[config.mk]
export PLATFORM = asap7
export DESIGN_NAME = alu_exec_stage
export DESIGN_NICKNAME = d
export VERILOG_FILES = /design/src/rtl/alu_pkg.sv /design/src/rtl/alu_core.sv /design/src/rtl/alu_exec_stage.sv
export SDC_FILE = /design/constraint.sdc
export NUM_CORES = 1
export LEC_CHECK = 0
export BUFFER_PORTS_ARGS = -buffer_cell BUFx2_ASAP7_75t_R
export CAP_MARGIN = 25
export CELL_PAD_IN_SITES_DETAIL_PLACEMENT = 2
export CELL_PAD_IN_SITES_GLOBAL_PLACEMENT = 2
export CORE_MARGIN = 1.2
export CORE_UTILIZATION = 42
export CORNER = TC
export CTS_CLUSTER_DIAMETER = 30
export DETAILED_ROUTE_END_ITERATION = 8
export GPL_TIMING_DRIVEN = 0
export PLACE_DENSITY_LB_ADDON = 0.1
export SLEW_MARGIN = 20
export SYNTH_ARGS = -nofsm -noshare
export SYNTH_HDL_FRONTEND = slang
export SYNTH_SLANG_ARGS = --single-unit
export TNS_END_PERCENT = 50
[constraint.sdc]
# times in ps, capacitances in fF
create_clock -name clk -period 1350 [get_ports clk]
set_input_delay 67.5 -clock clk [delete_from_list [all_inputs] [get_ports clk]]
set_output_delay 67.5 -clock clk [all_outputs]
set_load 0.5 [all_outputs]
[src/rtl/alu_pkg.sv]
// rtl/alu_pkg.sv - shared ALU control codes, widths and result record
package alu_pkg;

  localparam int ALU_XLEN  = 32;
  localparam int ALU_TAG_W = 5;

  // Codes 100-111 are unassigned; the decoder never emits them on purpose.
  typedef enum logic [2:0] {
    ALU_ADD = 3'b000,
    ALU_SUB = 3'b001,
    ALU_AND = 3'b010,
    ALU_OR  = 3'b011
  } alu_ctrl_e;

  typedef struct packed {
    logic [ALU_XLEN-1:0]  result;
    logic                 zero;
    logic                 neg;
    logic                 carry;
    logic                 ovf;
    logic                 illegal;
    logic [ALU_TAG_W-1:0] tag;
  } alu_res_t;

endpackage

[src/rtl/alu_core.sv]
// rtl/alu_core.sv - combinational ALU: (ctrl, a, b) -> result and flags
//
// Ports:
//   ctrl  in   3         alu_control code
//   a     in   ALU_XLEN  operand A
//   b     in   ALU_XLEN  operand B
//   res   out  alu_res_t result and flags; tag field is always 0 here
module alu_core
  import alu_pkg::*;
(
  input  logic [2:0]          ctrl,
  input  logic [ALU_XLEN-1:0] a,
  input  logic [ALU_XLEN-1:0] b,
  output alu_res_t            res
);

  logic                is_sub;
  logic [ALU_XLEN-1:0] b_eff;
  logic [ALU_XLEN:0]   sum;
  logic                arith_ovf;

  // SUB is a + ~b + 1 so the shared adder gives carry = no-borrow.
  always_comb begin
    is_sub    = (ctrl == ALU_SUB);
    b_eff     = is_sub ? ~b : b;
    sum       = {1'b0, a} + {1'b0, b_eff} + {{ALU_XLEN{1'b0}}, is_sub};
    arith_ovf = (a[ALU_XLEN-1] == b_eff[ALU_XLEN-1]) &&
                (sum[ALU_XLEN-1] != a[ALU_XLEN-1]);
  end

  always_comb begin
    res = '0;
    case (ctrl)
      ALU_ADD, ALU_SUB: begin
        res.result = sum[ALU_XLEN-1:0];
        res.carry  = sum[ALU_XLEN];
        res.ovf    = arith_ovf;
      end
      ALU_AND: res.result = a & b;
      ALU_OR:  res.result = a | b;
      default: begin
        // Unassigned code: behave as ADD but mark it for the trap logic.
        res.result  = sum[ALU_XLEN-1:0];
        res.carry   = sum[ALU_XLEN];
        res.ovf     = arith_ovf;
        res.illegal = 1'b1;
      end
    endcase
    res.zero = (res.result == '0);
    res.neg  = res.result[ALU_XLEN-1];
  end

endmodule

[src/rtl/alu_exec_stage.sv]
// rtl/alu_exec_stage.sv - execute stage: ALU plus registered output with 2-entry skid buffer
//
// Ports:
//   clk, rst_n                  clock, asynchronous active-low reset
//   in_valid/in_ready           upstream handshake; in_ready depends on state only
//   in_ctrl, in_a, in_b, in_tag operation, operands and sideband tag
//   out_valid/out_ready         downstream handshake
//   out_result, out_zero, out_neg, out_carry, out_ovf, out_illegal, out_tag
//                               registered result of the oldest pending op
module alu_exec_stage
  import alu_pkg::*;
#(
  parameter int XLEN  = ALU_XLEN,
  parameter int TAG_W = ALU_TAG_W
) (
  input  logic             clk,
  input  logic             rst_n,
  input  logic             in_valid,
  output logic             in_ready,
  input  logic [2:0]       in_ctrl,
  input  logic [XLEN-1:0]  in_a,
  input  logic [XLEN-1:0]  in_b,
  input  logic [TAG_W-1:0] in_tag,
  output logic             out_valid,
  input  logic             out_ready,
  output logic [XLEN-1:0]  out_result,
  output logic             out_zero,
  output logic             out_neg,
  output logic             out_carry,
  output logic             out_ovf,
  output logic             out_illegal,
  output logic [TAG_W-1:0] out_tag
);

  typedef enum logic [1:0] {
    ST_EMPTY,
    ST_ONE,
    ST_TWO
  } state_e;

  state_e   state;
  logic     in_ready_q;
  logic     out_valid_q;
  alu_res_t core_res;
  alu_res_t in_res;
  alu_res_t m_reg;
  alu_res_t s_reg;
  logic     accept;

  alu_core u_core (
    .ctrl (in_ctrl),
    .a    (in_a),
    .b    (in_b),
    .res  (core_res)
  );

  always_comb begin
    in_res     = core_res;
    in_res.tag = in_tag;
  end

  assign accept = in_valid && in_ready_q;

  // in_ready is precomputed for the next state so out_ready never reaches it combinationally.
  always_ff @(posedge clk or negedge rst_n) begin
    if (!rst_n) begin
      state       <= ST_EMPTY;
      in_ready_q  <= 1'b1;
      out_valid_q <= 1'b0;
      m_reg       <= '0;
      s_reg       <= '0;
    end else begin
      case (state)
        ST_EMPTY: begin
          if (accept) begin
            m_reg       <= in_res;
            state       <= ST_ONE;
            out_valid_q <= 1'b1;
          end
        end
        ST_ONE: begin
          if (accept && out_ready) begin
            m_reg <= in_res;
          end else if (accept) begin
            s_reg      <= in_res;
            state      <= ST_TWO;
            in_ready_q <= 1'b0;
          end else if (out_ready) begin
            state       <= ST_EMPTY;
            out_valid_q <= 1'b0;
          end
        end
        ST_TWO: begin
          if (out_ready) begin
            m_reg      <= s_reg;
            state      <= ST_ONE;
            in_ready_q <= 1'b1;
          end
        end
        default: begin
          state       <= ST_EMPTY;
          in_ready_q  <= 1'b1;
          out_valid_q <= 1'b0;
        end
      endcase
    end
  end

  assign in_ready    = in_ready_q;
  assign out_valid   = out_valid_q;
  assign out_result  = m_reg.result;
  assign out_zero    = m_reg.zero;
  assign out_neg     = m_reg.neg;
  assign out_carry   = m_reg.carry;
  assign out_ovf     = m_reg.ovf;
  assign out_illegal = m_reg.illegal;
  assign out_tag     = m_reg.tag;

endmodule

* Word-level counts from Yosys, hierarchy flattened *
Index checks and enable logic that the tools add are counted.

word-level totals
  input port bits = 76
  output and inout port bits = 44
  logic and storage cells = 77
  register bits after elaboration = 88

operators by class
  multiplexer cells = 23
  bitwise gates (word level) = 6
  reduce and logical (&&, ||, !) cells = 14
  add/sub/neg operators = 2
  equal/unequal tests = 15

operators with widths
  operator                                                               number
  42-bit 2-to-1 mux                                                      3
  42-bit case mux with 3 select lines                                    1
  32-bit case mux with 2 select lines                                    1
  32-bit by 32-bit adder with 33-bit output                              1
  33-bit by 1-bit adder with 33-bit output                               1
  32-bit AND                                                             1
  32-bit zero test                                                       1
  32-bit 2-to-1 mux                                                      1
  32-bit NOT                                                             1
  32-bit OR                                                              1
  2-bit inequality test, second input constant                           7
  2-bit 2-to-1 mux                                                       6
  4-bit AND reduction                                                    3
  1-bit 2-to-1 mux                                                       8
  3-bit by 2-bit equality test with 1-bit output, second input constant  2
  1-bit case mux with 3 select lines                                     2
  2-bit case mux with 3 select lines                                     1
  5-bit AND reduction                                                    1
  4-bit OR reduction                                                     1
  3-bit by 1-bit equality test with 1-bit output, second input constant  1
  1-bit logical AND                                                      3
  3-bit zero test                                                        1
  3-bit inequality test, second input constant                           1
  1-bit NOT                                                              3
  8 further kinds                                                        8

* Longest topological paths before layout *
Gate-level depths: netlist of run 1.

  depth in word-level cells = 9
  gate-level depth with buffers = 22
  gate-level depth less buffers = 17

* Cells and area by module *
From an unflattened synthesis of run 1, not the netlist that was laid out.

unflattened totals
  cell total of the unflattened synthesis = 1,549
  area, all modules = 180.938 µm²

modules (own cells, without submodules)
  module          area an instance (µm²)  cells each  times used
  alu_core        112.878                 1,060       1
  alu_exec_stage  68.059                  489         1

* Worst setup path before layout of run 1 *
Ideal clock, no wire load.

  path kind = in2reg
  start point = in in_ctrl[1]
  end point = reg m_reg (netlist bit out_zero)
  setup slack = 652.9 ps
  cell stages on the path = 22
  library setup time = 20.5 ps
  arrival = 676.5 ps
  cells stage by stage = BUFx6f INVx1 AND3x1 BUFx3 BUFx2 XNOR2x2 FAx1 BUFx2 NAND2x1 INVx1 AO211x2 AND2x2 AO221x1 AO21x1 BUFx3 AND4x1 OR4x2 OA211x2 AND4x1 AND4x1 AND5x2 AO221x2

on the way
  word-level cells in the longest chain between the ends = 8

ends and longest elaborated chain
  element                                         line                                        source
  start: declaration                              alu_exec_stage.sv:20                        input logic [2:0] in_ctrl,
  3-bit by 1-bit equality test with 1-bit output  alu_core.sv:24                              is_sub = (ctrl == ALU_SUB);
  32-bit 2-to-1 mux                               alu_core.sv:25                              b_eff = is_sub ? ~b : b;
  32-bit by 32-bit adder with 33-bit output       alu_core.sv:26                              sum = {1'b0, a} + {1'b0, b_eff} + {{ALU_XLEN{1'b0}}, is_sub};
  33-bit by 1-bit adder with 33-bit output        alu_core.sv:26
  32-bit case mux with 2 select lines (*)         alu_core.sv:33                              case (ctrl)
  32-bit zero test (*)                            alu_core.sv:49                              res.zero = (res.result == '0);
  42-bit 2-to-1 mux (on tied branches)            alu_exec_stage.sv:82, alu_exec_stage.sv:75
  42-bit case mux with 3 select lines (*)         alu_exec_stage.sv:73                        case (state)
  end signal: assignment                          alu_exec_stage.sv:76                        m_reg <= in_res;
  end signal: assignment                          alu_exec_stage.sv:83                        m_reg <= in_res;
  end signal: assignment                          alu_exec_stage.sv:95                        m_reg <= s_reg;
  end: declaration                                alu_exec_stage.sv:46                        alu_res_t m_reg;

Mark *: on every way between the ends. The rest lies on a longest branch, timed or not. The select of a mux whose other input is x is not followed.
A chain may end at the register's enable or synchronous reset.

* Worst setup path after layout of run 1 *
  start point = in in_ctrl[2]
  end point = reg m_reg (netlist bit out_zero)

Same word-level chain as after synthesis.

==> flow_summary.yaml, run 1 <==
placed_design:
  dp.cells: 1468
  postPlaceCellArea_um2: 151
  port_buffers: 107
  gp_congestion: 0.607
  hpwl_um: 3350
drt:
  drt_iter0_drc: 258
  routedWlPerCell_um: 2.79
  drc: 0
  drtAntennaViolNets: 0
  drtPass1Iterations: 4
  wirelength_um: 4140
  vias_per_cell: 7.95
  vias: 11803
power:
  clkPwrFrac: 0.111
  p_sw_frac: 0.371
  pwr-share-comb: 0.526
  power.total_w: 0.000406
  internal-power_w: 0.000255
  ir_drop_mv: 0.650
  power-per-cell-area_nw_per_um2: 2650
  switchingPower_w: 0.000151
  power_frac_seq: 0.363
  power_leakage_nw: 112
clock_network:
  post_cts.repair.setup_buffers: 0
  path_clk_slew_ps: 25
  cts_buffers: 9
  insertion_delay_ps: 65
  clockBufferDepth: 2
  clock-root-buffer: "BUFx4"
  cts_resized: 0
  hold_buffers: 0
  clock_sinks: 86
  cts_tree: "done"
  ctsHtreeMaxLevel: 3
grt:
  first_global_vias: 11171
  grt-ovfl-total: 0
  grt_pass1_wl_um: 6170
  grt_max_degree: 35
  track_usage: 0.118
layout:
  diodes: 0
  nets: 1426
  layout.cells.non_filler: 1484
  largest_reg_flops: 41
  syn_to_final_growth_pct: 13.0
  fillers: 2315
  final_area_um2: 153
  layout-drive-gt1-share: 0.382
critical_path:
  required_ps: 1399
  critPathCaptureType: "flip-flop"
  start_kind: "input port"
  critPathArrivalTime_ps: 790
  rrSetupSlack_ps: 1017
  crit_fanout: 10
  crit_type: "input port to flip-flop"
floorplan:
  die_w_um: 20.4
  die_h_um: 20.4
  start_util: 0.432
  die_area_um2: 415
  ios: 120
  coreArea_um2: 314
  core.rowCount: 65
synthesis:
  synth.top_cell.area_share: 0.241
  ys.flop_type: "DFFASRHQNx1"
  synthArstFlopShare: 1.00
  yosys.area.top_type: "DFFASRHQNx1"
  ys_seq_elements: 86
  avgSynthCellArea_um2: 0.118
  yosysWarningCount: 1
  ys_types: 49
  yosys-top-cells-count: "AO21x1 (147), INVx1 (124), NAND2x1 (100)"
  synth_area_leaders: "DFFASRHQNx1 (24%), AO21x1 (9.5%), NAND2x1 (6.5%)"
  synth.most_common_cell: "AO21x1"
  syn_inst: 1144
  synth_seq_area_share: 0.241
  syn_area_um2: 136
hold_path:
  hold_class: "input port to asynchronous set/reset pin"
sta:
  finClkSkew_ps: 4.06
  fin_crit_sh: 0.549
  slew-limit-headroom: 0.710
  max_freq_mhz: 1350
  rsz0062_at_grt: "no"
  slew_viol_final: 0
  holdWs_ps: 4.40
  hold_viol_final: 0
  worst_slew_pin_slew_ps: 92.9
  layout_min_cycle_time_ps: 741
  setup_viol: 0
  fin_tns_setup_ps: 0
run_status:
  outcome: "completed"
run:
  max_cap_viol_count: 0
==> power groups by stage <==
stage	logic, W	clock network, W	registers [W]
global placement	0.000210	0	0.000149
CTS	0.000215	0.0000452	0.000148
global route	0.000225	0.0000476	0.000149
detailed placement	0.000214	0	0.000150
floorplan	0.000162	0	0.000147
finish	0.000214	0.0000450	0.000147
==> cell usage in the layout, fill, tap and decap left out, drive strengths merged, types with 3 or more instances in the layout <==
cell         n
OA31         5
OA21        42
NAND2      100
AND4        52
OR2         33
INV        130
NOR2        32
OAI21       11
AND3        41
AOI21       43
XNOR2       50
OA211       60
XOR2         4
BUF        201
NAND3        4
MAJ         35
TIEHI       86
AND2        64
AO221       19
AND5         3
OR4         47
AO32        10
AOI211       9
OR3         17
AO21       152
DFFASRHQN   86
AO22         5
==> layout make-up <==
class	count	area [um^2]	share of cell area
multi-input cells	851	90.6	0.591
flip-flops and latches	86	32.6	0.213
repair buffers	109	8.46	0.0552
plain buffers	81	6.81	0.0445
inverters	125	5.48	0.0358
well taps	130	3.79	0.0248
tie cells	86	3.76	0.0246
clock buffers	11	1.27	0.00828
clock inverters	5	0.394	0.00257
==> worst paths after layout <==
kind	to	cells past startpoint	from
worst min-delay path	out_tag[2]	1	rst_n
worst max register to register	out_carry	6	state[1]
max in group asynchronous	out_result[22]	2	rst_n
worst min register to register	out_tag[0]	1	out_tag[0]
worst max-delay path	out_zero	22	in_ctrl[2]
min in group clk	s_reg[4]	2	in_tag[4]
==> worst max-delay path, cell delays in order <==
cell     delay [ps]
BUFx2            29
INVx1            37
AND3x1           53
BUFx3            42
BUFx2            50
XNOR2x2          47
FAx1             23
BUFx2            36
NAND2x1          15
INVx1            12
AO211x2          25
AND2x2           23
AO221x1          41
AO21x1           24
BUFx3            26
AND4x1           32
OR4x2            25
OA211x2          30
AND4x1           31
AND4x1           34
AND5x2           44
AO221x2          30
==> per-stage QoR <==
step | utilization | worst slack [ps]
final | 0.488 | 609
after floorplan | - | 653
after global routing | 0.488 | 589
after CTS | 0.488 | 610
after global placement | 0.481 | 544
after detailed placement | 0.483 | 542
==> logic make-up after synthesis <==
kind of cell             after synthesis  synth area share
buffers and inverters                206            0.0907
AND/OR/NAND/NOR                      395             0.273
adder cells (fa/ha/maj)               36            0.0354
AO/OA/AOI/OAI                        366             0.296
other                                  1          0.000323
XOR/XNOR                              54            0.0640
flip-flops                            86             0.241
==> per-layer routing <==
layer | part of all wire | track usage | wire (um)
M7 | 0 | 0 | 0
M4 | 0.061 | 0.0163 | 251
M5 | 0.020 | 0.0194 | 84
M3 | 0.52 | 0.262 | 2160
M2 | 0.40 | 0.269 | 1640
M6 | 0 | 0 | 0
Power figures use the tool's default switching activity.
==> inputs of run 2 (changes only) <==
--- a/config.mk
+++ b/config.mk
@@ -10,7 +10,7 @@
 export CELL_PAD_IN_SITES_DETAIL_PLACEMENT = 2
 export CELL_PAD_IN_SITES_GLOBAL_PLACEMENT = 2
 export CORE_MARGIN = 1.2
-export CORE_UTILIZATION = 42
+export CORE_UTILIZATION = 35
 export CORNER = TC
 export CTS_CLUSTER_DIAMETER = 30
 export DETAILED_ROUTE_END_ITERATION = 8
==> constraint.sdc (replaced) <==
# times in ps, capacitances in fF
create_clock -name clk -period 670 [get_ports clk]
set_input_delay 33.5 -clock clk [delete_from_list [all_inputs] [get_ports clk]]
set_output_delay 33.5 -clock clk [all_outputs]
set_load 0.5 [all_outputs]
==> run 2 against run 1 <==
  * Worst hold slack better by 0.33 ps
  * Global-route usage fell by 1.1 points
  * Non-clock buffer count increased by 9
  * Count of clock-buffer cells in the layout grew 3
  * Utilization fell by 8.3 points
  * Sequential share of layout area is 0.19 points lower
  * Combinational power is 100% higher
  * Sequential power rose by 100%
  * Clock skew shrank 0.22 ps
  * Clock power grew 130%
==> flow_summary.yaml, run 2 (same netlist as run 1, synthesis figures left out) <==
placed_design:
  dp_slack_ps: -117
  hpwl_um: 3520
  gp_congestion: 0.601
  port_buffers: 107
critical_path:
  crit_fanout: 19
  crit_family: "simple AND/OR/NAND/NOR gates"
  critPathCaptureType: "flip-flop"
  required_ps: 717
  slowest_delay_ps: 52
  critPathArrivalTime_ps: 701
  cpMostUsedCell: "AND4x1"
  crit_type: "input port to flip-flop"
  crit_chain: "BUFx2 > INVx2 > AND3x1 > BUFx6f > XNOR2x2 > FAx1 > BUFx2 > NAND2x1 > INVx1 > AO211x2 > AND4x1 > OA21x2 > OA31x2 > AO21x2 > XNOR2x2 > OA211x2 > AND4x1 > AND4x1 > AND5x2 > AO221x2"
  start_kind: "input port"
  crit_buf_inv: 5
  critPathSlowestCell: "AND3x1"
grt:
  use_m2: 0.248
  grt_pass1_wl_um: 6470
  grt_util_m3: 0.232
  grt_max_degree: 37
  first_global_vias: 11068
  grt-ovfl-total: 0
  top_usage_layer: "M2"
  track_usage: 0.107
  use_m4: 0.0158
floorplan:
  ios: 120
  core.rowCount: 72
  start_util: 0.356
  die_w_um: 22.1
  die_h_um: 22.1
  die_area_um2: 487
  coreArea_um2: 381
layout:
  final_cell_mix: "BUFx2 (181), AO21x1 (147), INVx1 (123)"
  largest_reg_flops: 41
  layout_commonest_cell: "BUFx2"
  syn_to_final_growth_pct: 14.0
  final_util: 0.405
  fillers: 2563
  diodes: 0
  nets: 1435
  layout-drive-gt1-share: 0.386
sta:
  fin_crit_sh: 0.977
  slew_viol_final: 0
  finClkSkew_ps: 3.84
  layout_min_cycle_time_ps: 655
  setup_viol: 0
  fin_ws_ps: 15.4
  hold_viol_final: 0
  max_freq_mhz: 1530
  rsz0062_at_grt: "no"
  worst_slew_pin_slew_ps: 98.2
  slew-limit-headroom: 0.693
power:
  power_leakage_nw: 113
  ir_drop_mv: 1.43
  power-per-cell-area_nw_per_um2: 5390
drt:
  vias_per_cell: 7.82
  vias: 11781
  drt_iter0_drc: 254
  drc: 0
  wirelength_um: 4390
  drtAntennaViolNets: 0
  routedWlPerCell_um: 2.92
  drtPass1Iterations: 4
clock_network:
  clock-root-buffer: "BUFx4"
  ctsHtreeMaxLevel: 3
  insertion_delay_ps: 65
  clockBufferDepth: 2
  path_clk_slew_ps: 26
  cts_tree: "done"
  cts_buffers: 9
  clock_sinks: 86
run:
  max_cap_viol_count: 0
hold_path:
  hold_class: "input port to flip-flop"
run_status:
  outcome: "completed"
-- run 2: changes by cell type in the layout (fill, tap and decap cells not counted), sizes merged --
cell,change
INV,-4
BUF,+12
-- run 2: repair_timing --
action                                  in CTS  in global routing
gates resized for setup                      2                  2
setup buffers                                0                  0
hold buffers                                 9                  1
endpoints found under the hold margin       25                  1
endpoints found under the setup margin       3                  1
-- run 2: final timing paths --
| check | start | end | slack (ps) | cells past startpoint |
|---|---|---|---|---|
| max in group asynchronous | rst_n | in_ready | 583 | 4 |
| max reg2reg | state[1] | out_carry | 340 | 6 |
| max | in_ctrl[2] | out_zero | 15 | 20 |
| min | in_ctrl[2] | s_reg[5] | 5 | 2 |
| min reg2reg | out_result[25] | out_result[25] | 56 | 1 |
| min in group asynchronous | rst_n | out_tag[4] | 14 | 4 |
-- run 2: through the flow --
| stage | hold slack (ps) | area, um^2 | total power, W | instances | TNS (ps) |
|---|---|---|---|---|---|
| floorplan | 6.83 | 139 | 0.000623 | 1229 | 0 |
| global route | 0.459 | 155 | 0.000866 | 1506 | 0 |
| global placement | 57.8 | 151 | 0.000729 | 1480 | -557 |
| detailed placement | 43.8 | 152 | 0.000736 | 1482 | -618 |
| CTS | 0.355 | 154 | 0.000837 | 1505 | 0 |
| finish | 4.73 | 155 | 0.000832 | 1506 | 0 |
-- run 2: cell type report --
cell class | count | area (um^2) | share of cell area
inverters | 125 | 5.50 | 0.0356
clock buffers | 14 | 1.81 | 0.0117
clock inverters | 1 | 0.0875 | 0.000566
multi-input cells | 851 | 90.6 | 0.586
plain buffers | 80 | 6.79 | 0.0440
flip-flops and latches | 86 | 32.6 | 0.211
repair buffers | 119 | 9.19 | 0.0594
well taps | 144 | 4.20 | 0.0272
tie cells | 86 | 3.76 | 0.0243
-- run 2: where the power goes --
| group | internal (W) | leakage, nW | switching [W] |
|---|---|---|---|
| Clock | 0.0000513 | 2.47 | 0.0000515 |
| Combinational | 0.000220 | 94.8 | 0.000213 |
| Sequential | 0.000257 | 15.5 | 0.0000386 |
-- run 2: layer usage --
metal  share of wire  wire, um
M2              0.42      1830
M3              0.51      2250
M4             0.052       229
M5             0.021        91
M6                 0         0
M7                 0         0
==> inputs of run 3 (changes only) <==
--- a/config.mk
+++ b/config.mk
@@ -12,6 +12,7 @@
 export CORE_MARGIN = 1.2
 export CORE_UTILIZATION = 35
 export CORNER = TC
+export CTS_BUF_LIST = BUFx8_ASAP7_75t_R
 export CTS_CLUSTER_DIAMETER = 30
 export DETAILED_ROUTE_END_ITERATION = 8
 export GPL_TIMING_DRIVEN = 0
==> run 3 against run 2 <==
  * Via count fell by 0.36%
  * Power is essentially flat
  * Largest cell class unchanged
  * Critical path depth unchanged
  * Sequential cell count unchanged
  * Count of clock-buffer cells in the layout shrank 5
==> flow_summary.yaml, run 3 (same netlist as run 1, synthesis figures left out) <==
floorplan:
  start_util: 0.356
  die_h_um: 22.1
  die_w_um: 22.1
  coreArea_um2: 381
  ios: 120
  die_area_um2: 487
  core.rowCount: 72
power:
  power_frac_seq: 0.357
  power_leakage_nw: 113
  clkPwrFrac: 0.122
  p_sw_frac: 0.367
  power-per-cell-area_nw_per_um2: 5390
  switchingPower_w: 0.000305
  pwr-share-comb: 0.521
  internal-power_w: 0.000526
  ir_drop_mv: 1.52
drt:
  drc: 0
  drtPass1Iterations: 4
  drt_iter0_drc: 231
  routedWlPerCell_um: 2.92
  wirelength_um: 4390
  vias_per_cell: 7.82
  vias: 11739
  drtAntennaViolNets: 0
hold_path:
  hold_class: "input port to flip-flop"
  min_delay_path_depth: 2
  min-delay-start: "in_tag[0]"
  min_to: "s_reg[0]"
placed_design:
  port_buffers: 107
  hpwl_um: 3520
  gp_congestion: 0.601
grt:
  track_usage: 0.107
  grt-ovfl-total: 0
  use_m2: 0.248
  grt_util_m3: 0.231
  use_m4: 0.0171
  grt_pass1_wl_um: 6470
  grt_max_degree: 37
  first_global_vias: 11039
  top_usage_layer: "M2"
sta:
  fin_crit_sh: 0.976
  hold_viol_final: 0
  holdWs_ps: 2.52
  worst_slew_pin_slew_ps: 97.8
  slew-limit-headroom: 0.694
  setup_viol: 0
  slew_viol_final: 0
  max_freq_mhz: 1530
  rsz0062_at_grt: "no"
  layout_min_cycle_time_ps: 654
  finClkSkew_ps: 3.27
  fin_tns_setup_ps: 0
clock_network:
  post_cts.repair.setup_buffers: 0
  path_clk_slew_ps: 17
  cts_buffers: 9
  ctsHtreeMaxLevel: 3
  clock_sinks: 86
  insertion_delay_ps: 55
  clock-root-buffer: "BUFx8"
  cts_tree: "done"
  clockBufferDepth: 2
layout:
  diodes: 0
  largest_reg_flops: 41
  final_cell_mix: "BUFx2 (176), AO21x1 (147), INVx1 (124)"
  layout-drive-gt1-share: 0.384
  syn_to_final_growth_pct: 13.8
  layout_commonest_cell: "BUFx2"
  nets: 1431
critical_path:
  critPathCaptureType: "flip-flop"
  crit_type: "input port to flip-flop"
  start_kind: "input port"
  critPathArrivalTime_ps: 690
  required_ps: 706
  reg2reg_depth: 6
  crit_fanout: 19
  rrSetupSlack_ps: 341
  timing.rr.end: "out_carry"
  r2r-start: "state[1]"
run:
  max_cap_viol_count: 0
run_status:
  outcome: "completed"
==> run 3: cell count changes in the layout (fill, tap and decap cells not counted), sizes merged <==
cell  before  now
INV      126  131
BUF      213  204
==> run 3: metal layers <==
metal	share of wire	wire length [um]	vias up
M7	0	0	-
M6	0	0	0
M5	0.020	89	0
M4	0.051	226	81
M3	0.51	2240	481
M2	0.42	1840	6794
M1	-	-	4383
==> run 3: through the flow <==
step	cells	utilization	power, W	area [um^2]	worst slack [ps]
after global placement	1480	0.397	0.000729	151	-113
after global routing	1502	0.405	0.000866	154	1.93
after detailed placement	1482	0.399	0.000736	152	-117
after floorplan	1229	-	0.000623	139	6.94
after CTS	1499	0.404	0.000836	154	1.57
final	1502	0.405	0.000831	154	15.8
==> run 3: power groups by stage <==
stage          Clock, W  Sequential, W  Combinational, W
5_1_grt        0.000108       0.000301          0.000457
4_1_cts        0.000103       0.000298          0.000436
3_3_place_gp          0       0.000300          0.000428
3_5_place_dp          0       0.000302          0.000434
2_1_floorplan         0       0.000296          0.000326
6_report       0.000102       0.000297          0.000433
==> run 3: area by class of cell <==
type                       count  area [um^2]
clock buffer                   9         1.57
tie                           86         3.76
clock inverter                 6        0.365
sequential                    86         32.6
multi-input combinational    851         90.6
buffer                        80         6.79
tap                          144         4.20
fill                        2553          227
inverter                     125         5.50
timing repair buffer         115         8.89
==> run 3: worst max-delay path by stage <==
| stage | from | end | slack, ps | depth (start not counted) |
|---|---|---|---|---|
| 2_1_floorplan | in_ctrl[1] | out_zero | 7 | 22 |
| 3_3_place_gp | in_ctrl[2] | out_zero | -113 | 21 |
| 3_5_place_dp | in_ctrl[2] | out_zero | -117 | 21 |
| 4_1_cts | in_ctrl[2] | out_zero | 2 | 20 |
| 5_1_grt | in_ctrl[2] | out_zero | 2 | 20 |
| 6_report | in_ctrl[2] | out_zero | 16 | 20 |
==> run 3: timing repair <==
action / in CTS / in global routing
pin swaps: 0 / 0
hold buffers: 3 / 3
endpoints found under the hold margin: 19 / 3
setup endpoints to repair: 4 / 2
resized for setup: 2 / 3
==> run 3: critical path, stage by stage <==
cell	delay (ps)
BUFx2	28
INVx2	28
AND3x2	46
BUFx6f	35
XNOR2x2	45
FAx1	24
BUFx2	38
NAND2x1	17
INVx1	13
AO211x2	26
AND4x1	42
OA21x2	31
OA31x2	36
AO21x2	34
XNOR2x2	31
OA211x2	27
AND4x1	32
AND4x1	34
AND5x2	45
AO221x2	31
